**src/rtl/mio_pkg.sv**
```systemverilog
// ----------------------------------------------------------------------------
// mio_pkg
// Shared definitions for the memory/I-O bus bridge.
//   state_e       : bridge FSM state encoding
//   IO_BASE       : cpu_addr[31:28] value that selects the I/O space
//   OFF_LED/SW/CNT: byte offsets of the I/O registers, with address bits [1:0] cleared
// ----------------------------------------------------------------------------
package mio_pkg;

    typedef enum logic [1:0] {
        IDLE     = 2'd0,
        RAM_WAIT = 2'd1,
        RESP     = 2'd2
    } state_e;

    localparam logic [3:0]  IO_BASE = 4'hF;

    localparam logic [27:0] OFF_LED = 28'h000_0000;
    localparam logic [27:0] OFF_SW  = 28'h000_0004;
    localparam logic [27:0] OFF_CNT = 28'h000_0008;

    // True when a CPU byte address falls into the I/O space.
    function automatic logic is_io(input logic [3:0] addr_top);
        return addr_top == IO_BASE;
    endfunction

endpackage

```
**src/rtl/mio_io_regs.sv**
```systemverilog
// ----------------------------------------------------------------------------
// mio_io_regs
// Memory-mapped I/O register block: LED register, free-running counter and the
// switch read mux.
//   clk, reset : clock, asynchronous active-low reset
//   wr_en      : one-cycle write strobe for the addressed register
//   offset     : byte offset within the I/O space, with bits [1:0] already cleared
//   wdata      : write data
//   sw_in      : switch inputs
//   rdata      : combinational read data for the addressed register (0 if unmapped)
//   led_out    : LED register contents
// ----------------------------------------------------------------------------
module mio_io_regs
    import mio_pkg::*;
(
    input  logic        clk,
    input  logic        reset,
    input  logic        wr_en,
    input  logic [27:0] offset,
    input  logic [31:0] wdata,
    input  logic [15:0] sw_in,
    output logic [31:0] rdata,
    output logic [15:0] led_out
);

    logic [15:0] led_q;
    logic [31:0] counter_q;

    always_ff @(posedge clk or negedge reset) begin
        if (!reset) begin
            led_q     <= '0;
            counter_q <= '0;
        end else begin
            if (wr_en && (offset == OFF_LED)) begin
                led_q <= wdata[15:0];
            end
            // A CPU load wins over the free-running increment; wrap is natural.
            if (wr_en && (offset == OFF_CNT)) begin
                counter_q <= wdata;
            end else begin
                counter_q <= counter_q + 32'd1;
            end
        end
    end

    always_comb begin
        rdata = '0;
        case (offset)
            OFF_LED: rdata = {16'h0000, led_q};
            OFF_SW:  rdata = {16'h0000, sw_in};
            OFF_CNT: rdata = counter_q;
            default: rdata = '0;
        endcase
    end

    assign led_out = led_q;

endmodule

```
**src/rtl/mio_bus.sv**
```systemverilog
// ----------------------------------------------------------------------------
// mio_bus
// Bridges a single-outstanding CPU request port onto a fixed-latency
// synchronous RAM and a small I/O register block.
//   clk, reset            : clock, asynchronous active-low reset
//   cpu_req/we/addr/wdata : CPU request, held until cpu_ready
//   cpu_rdata, cpu_ready  : one-cycle completion pulse with read data (0 on writes)
//   ram_en/we/addr/wdata  : RAM command, ram_en is a single-cycle strobe
//   ram_rdata             : RAM read data, valid RAM_LAT cycles after the ram_en cycle
//   led_out, sw_in        : LED register output, switch inputs
// Latency from acceptance to cpu_ready: RAM_LAT+2 cycles for RAM, 1 for I/O.
// ----------------------------------------------------------------------------
module mio_bus
    import mio_pkg::*;
#(
    parameter int unsigned RAM_LAT = 2
) (
    input  logic        clk,
    input  logic        reset,
    input  logic        cpu_req,
    input  logic        cpu_we,
    input  logic [31:0] cpu_addr,
    input  logic [31:0] cpu_wdata,
    output logic [31:0] cpu_rdata,
    output logic        cpu_ready,
    output logic        ram_en,
    output logic        ram_we,
    output logic [9:0]  ram_addr,
    output logic [31:0] ram_wdata,
    input  logic [31:0] ram_rdata,
    output logic [15:0] led_out,
    input  logic [15:0] sw_in
);

    localparam logic [2:0] LAT_CNT = 3'(RAM_LAT);

    state_e      state;
    logic [2:0]  wait_cnt;
    logic        req_io;
    logic        io_wr;
    logic [27:0] io_offset;
    logic [31:0] io_rdata;

    // Byte-lane bits are not decoded by either target.
    logic unused_addr_bits;
    assign unused_addr_bits = ^cpu_addr[1:0];

    assign req_io    = is_io(cpu_addr[31:28]);
    assign io_offset = {cpu_addr[27:2], 2'b00};
    assign io_wr     = (state == IDLE) && cpu_req && req_io && cpu_we;

    mio_io_regs u_io_regs (
        .clk     (clk),
        .reset   (reset),
        .wr_en   (io_wr),
        .offset  (io_offset),
        .wdata   (cpu_wdata),
        .sw_in   (sw_in),
        .rdata   (io_rdata),
        .led_out (led_out)
    );

    always_ff @(posedge clk or negedge reset) begin
        if (!reset) begin
            state     <= IDLE;
            wait_cnt  <= '0;
            cpu_ready <= 1'b0;
            cpu_rdata <= '0;
            ram_en    <= 1'b0;
            ram_we    <= 1'b0;
            ram_addr  <= '0;
            ram_wdata <= '0;
        end else begin
            ram_en    <= 1'b0;
            cpu_ready <= 1'b0;
            unique case (state)
                IDLE: begin
                    if (cpu_req) begin
                        if (req_io) begin
                            // I/O completes immediately; the write (if any) lands this edge.
                            cpu_rdata <= cpu_we ? 32'h0 : io_rdata;
                            cpu_ready <= 1'b1;
                            state     <= RESP;
                        end else begin
                            ram_en    <= 1'b1;
                            ram_we    <= cpu_we;
                            ram_addr  <= cpu_addr[11:2];
                            ram_wdata <= cpu_wdata;
                            wait_cnt  <= '0;
                            state     <= RAM_WAIT;
                        end
                    end
                end
                RAM_WAIT: begin
                    // wait_cnt is 0 during the ram_en cycle and reaches RAM_LAT on the
                    // cycle in which ram_rdata is valid.
                    if (wait_cnt == LAT_CNT) begin
                        cpu_rdata <= ram_we ? 32'h0 : ram_rdata;
                        cpu_ready <= 1'b1;
                        wait_cnt  <= '0;
                        state     <= RESP;
                    end else begin
                        wait_cnt <= wait_cnt + 3'd1;
                    end
                end
                RESP: begin
                    cpu_rdata <= '0;
                    state     <= IDLE;
                end
                default: begin
                    state <= IDLE;
                end
            endcase
        end
    end

endmodule

```
**config.mk**
```make
export PLATFORM = ihp-sg13g2
export DESIGN_NAME = mio_bus
export DESIGN_NICKNAME = d
export VERILOG_FILES = /design/src/rtl/mio_pkg.sv /design/src/rtl/mio_io_regs.sv /design/src/rtl/mio_bus.sv
export SDC_FILE = /design/constraint.sdc
export NUM_CORES = 1
export LEC_CHECK = 0
export ABC_AREA = 1
export ABC_CLOCK_PERIOD_IN_PS = 2600
export BUFFER_PORTS_ARGS = -buffer_cell sg13g2_buf_2
export CAP_MARGIN = 25
export CORE_MARGIN = 20
export CORE_UTILIZATION = 40
export DETAILED_ROUTE_END_ITERATION = 6
export GPL_ROUTABILITY_DRIVEN = 1
export PLACE_DENSITY = 0.75
export SETUP_SLACK_MARGIN = 0.05
export SLEW_MARGIN = 15
export SYNTH_ARGS = -nofsm -noshare
export SYNTH_HDL_FRONTEND = slang
export SYNTH_SLANG_ARGS = --single-unit
```
**constraint.sdc**
```tcl
create_clock -name clk -period 2.6 [get_ports clk]
set_input_delay 0.13 -clock clk [delete_from_list [all_inputs] [get_ports clk]]
set_output_delay 0.13 -clock clk [all_outputs]
set_load 0.05 [all_outputs]
```
* Word level (Yosys, flattened, before mapping) *
Cells that the tools add are included.

operators by class
  equal/unequal tests = 10
  shift operators = 0
  reduce and logical (&&, ||, !) cells = 13
  bitwise gates (word level) = 1
  magnitude comparators = 0
  muxes and demuxes = 23
  multipliers = 0
  div/mod/pow operators = 0
  $add $sub $neg = 2

operators by type and width
  cell                                                                    count
  32-bit 2-to-1 mux                                                       6
  32-bit one-hot mux with 3 select lines                                  2
  32-bit by 1-bit adder with 32-bit output, second input constant         1
  28-bit logical NOT                                                      1
  26-bit by 1-bit equality test with 1-bit output, second input constant  1
  26-bit by 2-bit equality test with 1-bit output, second input constant  1
  3-bit 2-to-1 mux                                                        3
  2-bit inequality test, second input constant                            4
  1-bit 2-to-1 mux                                                        6
  2-bit 2-to-1 mux                                                        3
  3-bit one-hot mux with 2 select lines                                   1
  3-bit AND reduction                                                     2
  1-bit logical AND                                                       5
  4-bit equality test, second input constant                              1
  2-bit one-hot mux with 2 select lines                                   1
  4-bit AND reduction                                                     1
  3-bit by 1-bit adder with 3-bit output, second input constant           1
  3-bit by 2-bit equality test with 1-bit output, second input constant   1
  3-bit nonzero test                                                      1
  2-bit by 1-bit equality test with 1-bit output, second input constant   1
  2-bit equality test, second input constant                              1
  2-bit logical NOT                                                       1
  1-bit one-hot mux with 2 select lines                                   1
  2-bit AND reduction                                                     1
  2 further kinds                                                         2

storage, ports and cells
  memories = 0
  bits in read-only memories = 0
  output and inout port bits = 93
  RAM bits = 0
  bits in registers = 130
  logic and storage cells = 59
  latch bits = 0

* Longest topological paths before layout *
Gate-level depths: netlist of run 1.

  depth in word-level cells = 6
  depth in mapped cells = 15
  mapped depth without buffers = 14

* By module *
From an unflattened synthesis of run 1, not the netlist that was laid out.

second synthesis, totals
  cell total of the unflattened synthesis = 881
  area total of the unflattened synthesis = 12829.0 um2

by module, submodules not included
  module       cells an instance  sequential area each (um2)  area an instance (um2)  instances
  mio_bus      510                4017.1                      7834.6                  1
  mio_io_regs  371                2351.5                      4994.4                  1

* Worst setup path before layout of run 1 *
No wires, ideal clock.

  path kind = register to register
  start = register u_io_regs.counter_q[0]
  end = register u_io_regs.counter_q[31]
  slack = 244 ps
  required time = 2483 ps
  clock period less this slack = 2356 ps
  library setup time = 117 ps
  arrival time = 2239 ps
  path buffers = 1
  cell stages (with the launch flop) = 16
  cells stage by stage = dfrbpq_1 > nand3_1 > nor3_2 > nand4_1 > nor3_2 > nand4_1 > nor3_2 > nand4_1 > nor3_2 > nand4_1 > buf_4 > nor3_2 > nand3_1 > nand2b_2 > nand3_1 > nand2_1

on the way
  cells in the longest elaborated chain, start to end = 2

RTL lines
  what                                      line               source
  start: declaration                        mio_io_regs.sv:27  logic [31:0] counter_q;
  start signal: assignment                  mio_io_regs.sv:39  counter_q <= wdata;
  start signal: assignment                  mio_io_regs.sv:41  counter_q <= counter_q + 32'd1;
  32-bit by 1-bit adder with 32-bit output  mio_io_regs.sv:41
  32-bit 2-to-1 mux                         mio_io_regs.sv:38  if (wr_en && (offset == OFF_CNT)) begin

Every way passes these cells.
A chain may end at the register's enable or synchronous reset.

* Worst setup path after layout of run 1 *
  start = register u_io_regs.counter_q[2]
  end = register u_io_regs.counter_q[30]

Same word-level chain as after synthesis.

==> impl_results.md, run 1 <==
* Status: complete, but fails checks
* Failing checks: max-fanout violations
* Mapped Nets at 790
* Total power at 8800 uW
* R2r setup slk at 0.06 ns
* Final setup fails at 0
* CTS tree: built
* Ports at 209
* CP required at 2.83 ns
* Hold Path End: cpu_rdata[7]
* RR Endpoint: u_io_regs.counter_q[30]
* DR WL/cell at 27.5 um
* Routed wire length at 29.2 mm
* Reg2reg start: u_io_regs.counter_q[2]
* Post-Place Cells at 916
* Detail Placement HPWL at around 22 mm
* Max cap viols at 0
* Post-route ant nets at 0
* Grt total ovfl at 0
* N_diodes at 0
* Maximum VDD drop at 6.06 mV
* Buffers on Ports at 206
* Setup TNS at 0 ns
* Largest net degree at the start of global routing at 17
* Total CTS buffers at 49
* Distinct cell type count after synthesis at 27
* Number of cell rows at 43
* Die ar. at around 42000 um2
* CTS root buf: buf_8
* Lkg Pwr at 0.825 uW
* Final hold vios at 0
* Avg Cell Area, Syn at 16.3 um2
* PwrDens at 550 nW/um2
* Clk slew on worst S/H paths at 0.03 ns
* Vias at 6058
* Most frequent CP cell: nor3_2
* Synth-to-layout area growth at 45.3%
* Most common cell after layout, fill and taps aside: buf_2
* Sequential fraction of the synthesis area at 0.578
* Most frequent cells in the layout: 212 x buf_2, 128 x dfrbpq_1, 120 x nand2_1
* Initial antenna violation count at 0
* Cell Area, Synth at 11000 um2
* Avg Vias per Cell at between 5 and 6
* Max-fanout violation count at 1
* HP Class: primary input to flip-flop
* CP max stage cell: nand4_1
* Synth Flop Type: dfrbpq_1
* Post-synthesis register bit count at 130
* Crit start category: flip-flop
* Skew-Pair Late Insertion Delay at 0.37 ns
* Die width at 206 um
* Worst Hold Launch: ram_rdata[7]
* Fin crit share at 0.978
* Initial drt markers at 297
* Crit-path max FO at 6
* Final Non-Filler Cells at 1060
* Reg2Reg Depth at 17
* Core footprint at between 20000 and 30000 um2
* Share of cells above drive strength 1 at 0.255
* Slew HR at 0.851
* Pre-CTS setup slack at -0.184 ns
* CP Class: flip-flop to flip-flop
* Post-route setup slack at 0.0573 ns
* Residual DRC at 0
* First-pass GRT wire length at 42.3 mm
* WP data arrival at 2.77 ns
* Cell count after synthesis at 674
* Hold path depth at 3
* Endpoint class of the critical path: flip-flop
* N_taps at 0
* Final Max Tran Viols at 0
* Die height at 206 um
* Clk sinks at 130
* CTS H-tree lvls at 5
* Fmax at just under 400 MHz
* Post-route minimum period at 2.54 ns
* GRT Overall Usage at 0.0898
* Clk_skew at between 0.006 and 0.007 ns
* Critical path cell sequence: nand3_1, nor3_2, nand4_1, nor3_2, nand4_1, buf_2, nor3_2, nand4_1, nor3_2, nand4_1, buf_2, nor3_2, buf_2, nand2_1, nand2b_1, nand3_1, o21ai_1
* Vias in the first global route at 6040
* DR pass1 iterations at 4
* Synth warn at 1
* Layout Nets at between 1000 and 1500
* Largest stage delay on the critical path at 0.21 ns
* Initial Util at 0.409
* Slew @ Worst Pin at roughly 0.37 ns
* Gpl congestion at about 0.55
* Longest Clk Path Bufs at 3
==> cell usage after synthesis, drive strengths merged (8+ instances only) <==
cell type  count  share of area
nor2          19          0.013
nand3         46          0.038
inv           84          0.042
mux2          12          0.020
nand2b        12          0.010
a21oi         28          0.023
nand3b         8         0.0092
buf           38          0.026
o21ai        102          0.084
a22oi         40          0.039
nand2        120          0.079
dfrbpq       130           0.58
nor3           9          0.011
==> metrics by stage <==
stage	instance area, um2	hold slack, ns	utilization
after floorplan	11000	0.227	-
after global placement	13100	0.275	0.488
after detailed placement	13100	0.280	0.488
after CTS	15900	0.000213	0.590
after global routing	16000	0.00115	0.595
final	16000	0.00943	0.595
==> cell type report <==
class                      instances  area, um2
clock inverter                     2       10.9
inverter                          84        457
fill                            1348      10900
sequential                       130       6370
clock buffer                      49       1500
multi-input combinational        422       3900
timing repair buffer             373       3760
==> state kept, by name, summed over array words and instances (netlist names) <==
| name | cells |
|---|---|
| u_io_regs.counter_q | 32 |
| cpu_ready | 1 |
| ram_we | 1 |
| ram_wdata | 32 |
| ram_addr | 10 |
| u_io_regs.led_out | 16 |
| ram_en | 1 |
| wait_cnt | 3 |
| state | 2 |
| cpu_rdata | 32 |
==> power breakdown <==
group          total, uW  internal [uW]  switching [uW]
registers           3750           3550             194
logic               2480            756            1730
clock network       2570           1820             747
total               8800           6130            2670
==> layer usage <==
metal,GRT usage,part of all wire,wire length [um]
Metal5,0,0,0
Metal4,0.00371,0.043,1270
Metal3,0.132,0.41,12000
Metal2,0.236,0.55,15900
==> kinds of logic after synthesis <==
kind of cell,share of synthesized area
AO/OA/AOI/OAI,0.148
multiplexers,0.0198
AND/OR/NAND/NOR,0.179
flip-flops,0.578
XOR/XNOR,0.00791
buffers and inverters,0.0679
==> worst max-delay path by stage <==
| stage | slack, ns | from | end |
|---|---|---|---|
| floorplan | 0.24 | u_io_regs.counter_q[0] | u_io_regs.counter_q[31] |
| global placement | -0.04 | u_io_regs.counter_q[0] | u_io_regs.counter_q[31] |
| detailed placement | -0.18 | u_io_regs.counter_q[0] | u_io_regs.counter_q[31] |
| CTS | 0.09 | u_io_regs.counter_q[0] | u_io_regs.counter_q[31] |
| global route | -0.12 | u_io_regs.counter_q[2] | u_io_regs.counter_q[30] |
| finish | 0.06 | u_io_regs.counter_q[2] | u_io_regs.counter_q[30] |
==> repair_timing <==
| action | in CTS | in global routing |
|---|---|---|
| setup buffers | 4 | 15 |
| hold buffers | 73 | 1 |
| pin swaps | 4 | 10 |
| gates resized for setup | 0 | 4 |
| endpoints found under the setup margin | 7 | 9 |
| hold endpoints to repair | 120 | 1 |
==> worst max-delay path: cells and delay by family, from the launching register on <==
kind / cells / cell delay (ns)
AND/OR/NAND/NOR: 13 / 1.78
buffers and inverters: 3 / 0.38
flip-flops: 1 / 0.19
AO/OA/AOI/OAI: 1 / 0.06
(Power assumes the default switching activity.)
==> inputs of run 2 (changes only) <==
Settings changed: ABC_CLOCK_PERIOD_IN_PS 2600 to 2300, PLACE_DENSITY 0.75 to 0.78.
Clock period 2.6 ns to 2.3 ns, I/O delays scaled along.
==> run 2 against run 1 <==
The run still ends with max-fanout violations unresolved. Register-to-register slack gained 0.02 ns. Critical path depth shrank 1. Core utilization grew 0.49 points. Worst setup slack gained 0.024 ns. Wire length grew 1.3%. Cell area grew 0.83%. Flip-flop and latch count is the same. Final cell count grew 0.85%. Sequential share of layout area shrank 0.32 points. Worst hold slack gained 0.061 ns. Die area is the same. Critical endpoint is now u_io_regs.counter_q[28]. Largest cell class unchanged. Largest power group unchanged. Highest routed layer is now Metal5.
==> impl_results.md, run 2 (same netlist as run 1, synthesis figures left out) <==
* Longest Clk Path Bufs at 3 (unchanged)
* Detail Placement HPWL at 22.1 mm (+2.0%)
* Hold slack at 0.0700 ns (+0.0606 ns)
* Residual DRC at 0 (unchanged)
* Most frequent cells in the layout: 213 x buf_2, 127 x dfrbpq_1, 118 x nand2_1
* Crit-path max FO at 5 (-1)
* Pre-CTS setup slack at -0.176 ns (+0.00828 ns)
* Clk_skew at 0.00759 ns (+0.00134 ns)
* Ports at 209 (unchanged)
* Failing checks: max-fanout violations
* Synth-to-layout area growth at 46.5%
* Endpoint class of the critical path: flip-flop
* Clk sinks at 130 (unchanged)
* WP data arrival at 2.46 ns (-0.31 ns)
* Buffers on Ports at 206 (unchanged)
* Unrepaired setup endpoints after global routing: true
* Metal3 WL at 11.8 mm (-1.3%)
* Largest registers: cpu_rdata (32), ram_wdata (32), u_io_regs.counter_q (32)
* Final hold vios at 0 (unchanged)
* CTS root buf: buf_8
* Layout Nets at 1184 (+0.68%)
* Fmax at 451 MHz (+15%)
* Skew-Pair Late Insertion Delay at 0.37 ns (about the same)
* GRT Overall Usage at 0.0915 (+0.00174)
* Status: complete, but fails checks
* Number of cell rows at 43 (unchanged)
* DR WL/cell at 27.7 um (+0.45%)
* HP Class: primary input to flip-flop
* Fin crit share at 0.965 (-0.0133)
* Die width at 206 um (unchanged)
* Most common cell after layout, fill and taps aside: buf_2
* Share of cells above drive strength 1 at 0.262 (+0.00721)
* Initial drt markers at 266 (-10%)
* Total CTS buffers at 49 (unchanged)
* CTS H-tree lvls at 5 (unchanged)
* Avg Vias per Cell at 5.73 (+0.27%)
* Final Max Tran Viols at 0 (unchanged)
* N_taps at 0 (unchanged)
* Slew @ Worst Pin at 0.355 ns (-0.0192 ns)
* Uppermost layer routed: Metal5
* Largest net degree at the start of global routing at 17 (unchanged)
* CP required at 2.54 ns (-0.29 ns)
* Core footprint at 26900 um2 (unchanged)
* Routed wl Metal4 at 1.30 mm (+2.9%)
* DRT Metal2 WL at 16.4 mm (+3.0%)
* Total power at 9980 uW (+13%)
* PwrDens at 618 nW/um2 (+12%)
* Final setup fails at 0 (unchanged)
* Die height at 206 um (unchanged)
* Lkg Pwr at 0.813 uW (-1.4%)
* DR pass1 iterations at 4 (unchanged)
* Gpl congestion at 0.542 (-2.4%)
* N_diodes at 0 (unchanged)
* CP Class: flip-flop to flip-flop
* Die ar. at 42400 um2 (unchanged)
* Grt total ovfl at 0 (unchanged)
* Max-fanout violation count at 1 (unchanged)
* Clk slew on worst S/H paths at 0.02 ns (about the same)
* Post-route minimum period at 2.22 ns (-0.324 ns)
* Post-route ant nets at 0 (unchanged)
* Post-route setup slack at 0.0813 ns (+0.0241 ns)
* Routed wire length at 29.6 mm (+1.3%)
* Vias at 6126 (+1.1%)
* Initial antenna violation count at 0 (unchanged)
* Maximum VDD drop at 8.53 mV (+41%)
* Crit start category: flip-flop
* Max cap viols at 0 (unchanged)
* Initial Util at 0.409 (unchanged)
* CTS tree: built
* First-pass GRT wire length at 43.5 mm (+2.7%)
* Vias in the first global route at 6102 (+1.0%)
* Fill cells at 1374 (+1.9%)
* Slew HR at 0.858 (+0.00765)
==> run 2: critical path, stage by stage, from the launching register on <==
cell      delay (ns)
dfrbpq_2        0.18
nand3_1         0.13
nor3_2          0.13
nand4_1         0.12
buf_2           0.11
nor3_2          0.08
nand4_1         0.15
nor3_2          0.15
nand4_1         0.17
nor3_2          0.12
nand4_1         0.13
buf_2           0.13
nor3_2          0.16
buf_1           0.13
nand2_2         0.05
xor2_1          0.10
a21oi_1         0.06
==> run 2: power breakdown <==
group	switching (uW)	internal, uW
Clock	830	2060
Combinational	1960	884
Sequential	221	4020
==> run 2: area by class of cell <==
class                      instances  area, um2  area share
clock buffer                      50       1510      0.0936
clock inverter                     2       10.9    0.000675
inverter                          84        457      0.0283
multi-input combinational        422       3920       0.243
sequential                       130       6370       0.395
timing repair buffer             381       3870       0.240
==> run 2: worst paths after layout <==
check                                           to                    from  slack [ns]  depth (start not counted)
setup / recovery           u_io_regs.counter_q[28]  u_io_regs.counter_q[0]        0.08                         16
hold / removal                           cpu_ready            cpu_addr[30]        0.07                          4
setup reg to reg           u_io_regs.counter_q[28]  u_io_regs.counter_q[0]        0.08                         16
hold reg to reg                       cpu_rdata[7]            cpu_rdata[7]        0.29                          2
max in group asynchronous            cpu_rdata[31]                   reset        1.19                          5
min in group asynchronous    u_io_regs.led_out[10]                   reset        0.37                          2
==> run 2: routing by layer <==
layer / GRT usage / up-vias
Metal5: 0 / -
Metal4: 0.00265 / 2
Metal3: 0.131 / 163
Metal2: 0.246 / 2793
Metal1: - / 3168
==> run 2: what timing repair did <==
action | CTS | global route
endpoints found under the hold margin | 126 | 0
setup endpoints to repair | 9 | 10
resized for setup | 3 | 2
pin swaps | 13 | 12
hold buffers | 76 | 0
setup buffers | 12 | 7
==> run 2: per-stage QoR <==
step | util | TNS (ns) | instance area [um2] | std cells
after floorplan | - | -0.0652 | 11000 | 674
after global placement | 0.491 | -0.100 | 13200 | 922
after detailed placement | 0.491 | -0.575 | 13200 | 922
after CTS | 0.597 | -0.0426 | 16100 | 1062
after global routing | 0.600 | -0.352 | 16100 | 1069
final | 0.600 | 0 | 16100 | 1069
==> inputs of run 3 (changes only) <==
Settings changed: ABC_CLOCK_PERIOD_IN_PS 2300 to 1970.
Clock period 2.3 ns to 1.97 ns, I/O delays scaled along.
==> run 3 against run 2 <==
Flip-flop and latch count is the same. Cell area grew 1.5%. The run ends with max-fanout violations, negative setup slack unresolved. Sequential power grew 17%. Sequential share of layout area shrank 0.59 points. Combinational power grew 17%. Final cell count grew 2.9%. Clock-buffer cell count is the same.
==> impl_results.md, run 3 (same netlist as run 1, synthesis figures left out) <==
* Status: complete, but fails checks
* Failing checks: max-fanout violations, negative setup slack
* Final setup fails at 13 (+13)
* Final Max Tran Viols at 0 (unchanged)
* Largest stage delay on the critical path at 0.20 ns (+0.02 ns)
* Fin crit share at 1.16 (+0.198)
* CP max stage cell: nand4_1
* Crit start category: flip-flop
* Fmax at 437 MHz (-3.1%)
* Total power at 11700 uW (+17%)
* DR WL/cell at 27.5 um (-0.46%)
* Largest registers: cpu_rdata (32), ram_wdata (32), u_io_regs.counter_q (32)
* Residual DRC at 0 (unchanged)
* Clk slew on worst S/H paths at 0.02 ns (about the same)
* CP required at 2.22 ns (-0.32 ns)
* Pre-CTS setup slack at -0.238 ns (-0.0624 ns)
* Initial Util at 0.409 (unchanged)
* Endpoint class of the critical path: flip-flop
* CTS root buf: buf_8
* CTS H-tree lvls at 5 (unchanged)
* Skew-Pair Late Insertion Delay at 0.37 ns (about the same)
* GRT Overall Usage at 0.0959 (+0.00442)
* DR pass1 iterations at 5 (+1)
* CTS tree: built
* Most common cell after layout, fill and taps aside: buf_2
* Initial drt markers at 354 (+33%)
* Initial antenna violation count at 0 (unchanged)
* N_diodes at 0 (unchanged)
* Gpl congestion at 0.552 (+1.9%)
* Maximum VDD drop at 6.48 mV (-24%)
* Longest Clk Path Bufs at 3 (unchanged)
* Die height at 206 um (unchanged)
* Die width at 206 um (unchanged)
* Clk sinks at 130 (unchanged)
* Die ar. at 42400 um2 (unchanged)
* Routed wire length at 30.3 mm (+2.4%)
* Synth-to-layout area growth at 48.7%
* First-pass GRT wire length at 45.3 mm (+4.3%)
* R2r setup slk at -0.32 ns (-0.40 ns)
* Largest net degree at the start of global routing at 17 (unchanged)
* HP Class: primary input to flip-flop
* Vias in the first global route at 6421 (+5.2%)
* Unrepaired setup endpoints after global routing: true
* Post-route cell area at 16400 um2 (+1.5%)
* Core footprint at 26900 um2 (unchanged)
* PwrDens at 711 nW/um2 (+15%)
* Crit-path max FO at 6 (+1)
* Most frequent cells in the layout: 226 x buf_2, 128 x dfrbpq_1, 117 x nand2_1
* Vias at 6323 (+3.2%)
* Grt total ovfl at 0 (unchanged)
* Placed inst area at 13300 um2 (+0.96%)
* Avg Vias per Cell at 5.75 (+0.31%)
* Max cap viols at 0 (unchanged)
* Buffers on Ports at 206 (unchanged)
* Crit path buf inv count at 3 (unchanged)
* Share of cells above drive strength 1 at 0.266 (+0.00444)
* Final Non-Filler Cells at 1100 (+2.9%)
* CP Class: flip-flop to flip-flop
* Layout Nets at 1215 (+2.6%)
* Post-route ant nets at 0 (unchanged)
* Detail Placement HPWL at 21.8 mm (-1.3%)
* Post-Place Cells at 939 (+1.8%)
* Top delay family on crit path: simple AND/OR/NAND/NOR gates
* Final hold vios at 0 (unchanged)
* Slew HR at 0.832 (-0.0262)
* Lkg Pwr at 0.805 uW (-1.1%)
* Post-route minimum period at 2.29 ns (+0.0721 ns)
* Total CTS buffers at 49 (unchanged)
* Most frequent CP cell: nor3_2
* WP data arrival at 2.54 ns (+0.08 ns)
* Max-fanout violation count at 1 (unchanged)
* Ports at 209 (unchanged)
* N_taps at 0 (unchanged)
* Post-route setup slack at -0.321 ns (-0.402 ns)
* Setup TNS at -2.88 ns (-2.88 ns)
* Number of cell rows at 43 (unchanged)
* Slew @ Worst Pin at 0.421 ns (+0.0656 ns)
* Clk_skew at 0.0153 ns (+0.00767 ns)
* Critical path cell sequence: nand3_1, buf_2, nor3_2, nand4_1, nor3_2, nand4_1, buf_1, nor3_2, nand4_1, nor3_2, nand4_1, nor3_2, buf_1, nand2_2, xor2_1, a21oi_1
## run 3: changes by cell type in the layout (fill, tap and decap cells not counted)
cell	previous run	this run
nand2_1	118	117
nor2_1	18	17
buf_4	4	2
buf_1	89	109
nand2_2	2	3
inv_2	0	1
nor2_2	1	2
buf_2	213	226
dfrbpq_2	3	2
dfrbpq_1	127	128
inv_1	86	85
## run 3: routing by layer
metal / routed length [um] / up-vias / part of all wire / global-route usage
Metal5: 0 / - / 0 / 0
Metal4: 1660 / 0 / 0.055 / 0.00615
Metal3: 12000 / 233 / 0.40 / 0.134
Metal2: 16600 / 2868 / 0.55 / 0.260
Metal1: - / 3222 / - / -
## run 3: timing repair
item	CTS	global route
setup endpoints to repair	9	20
pin swaps	8	9
hold buffers	76	0
setup buffers	45	9
hold endpoints to repair	126	0
gates resized for setup	7	6
## run 3: path summary, 6_finish.rpt
| kind | from | to | cells past startpoint |
|---|---|---|---|
| hold / removal | cpu_req | cpu_ready | 5 |
| setup reg to reg | u_io_regs.counter_q[2] | u_io_regs.counter_q[28] | 16 |
| min in group asynchronous | reset | cpu_rdata[16] | 2 |
| setup / recovery | u_io_regs.counter_q[2] | u_io_regs.counter_q[28] | 16 |
| hold reg to reg | cpu_rdata[6] | cpu_rdata[6] | 2 |
| max in group asynchronous | reset | u_io_regs.counter_q[31] | 5 |
## run 3: cell type report
type	instances	area, um2
inverters	84	459
repair buffers	412	4100
flip-flops and latches	130	6370
clock inverters	2	10.9
multi-input cells	422	3920
clock buffers	50	1510
fillers	1326	10500
## run 3: power breakdown
part | switching (uW) | internal, uW
sequential | 255 | 4690
clock | 987 | 2410
combinational | 2290 | 1020
## run 3: tightest hold or removal path: cells and delay by family
kind | cells | cell delay (ns)
AND/OR/NAND/NOR | 2 | 0.14
AO/OA/AOI/OAI | 1 | 0.03
buffers and inverters | 2 | 0.11
## run 3: metrics by stage
stage	util	hold WS, ns
final	0.609	0.0552
after global routing	0.609	0.0189
after CTS	0.611	0.0226
after detailed placement	0.496	0.280
after global placement	0.496	0.277
after floorplan	-	0.196
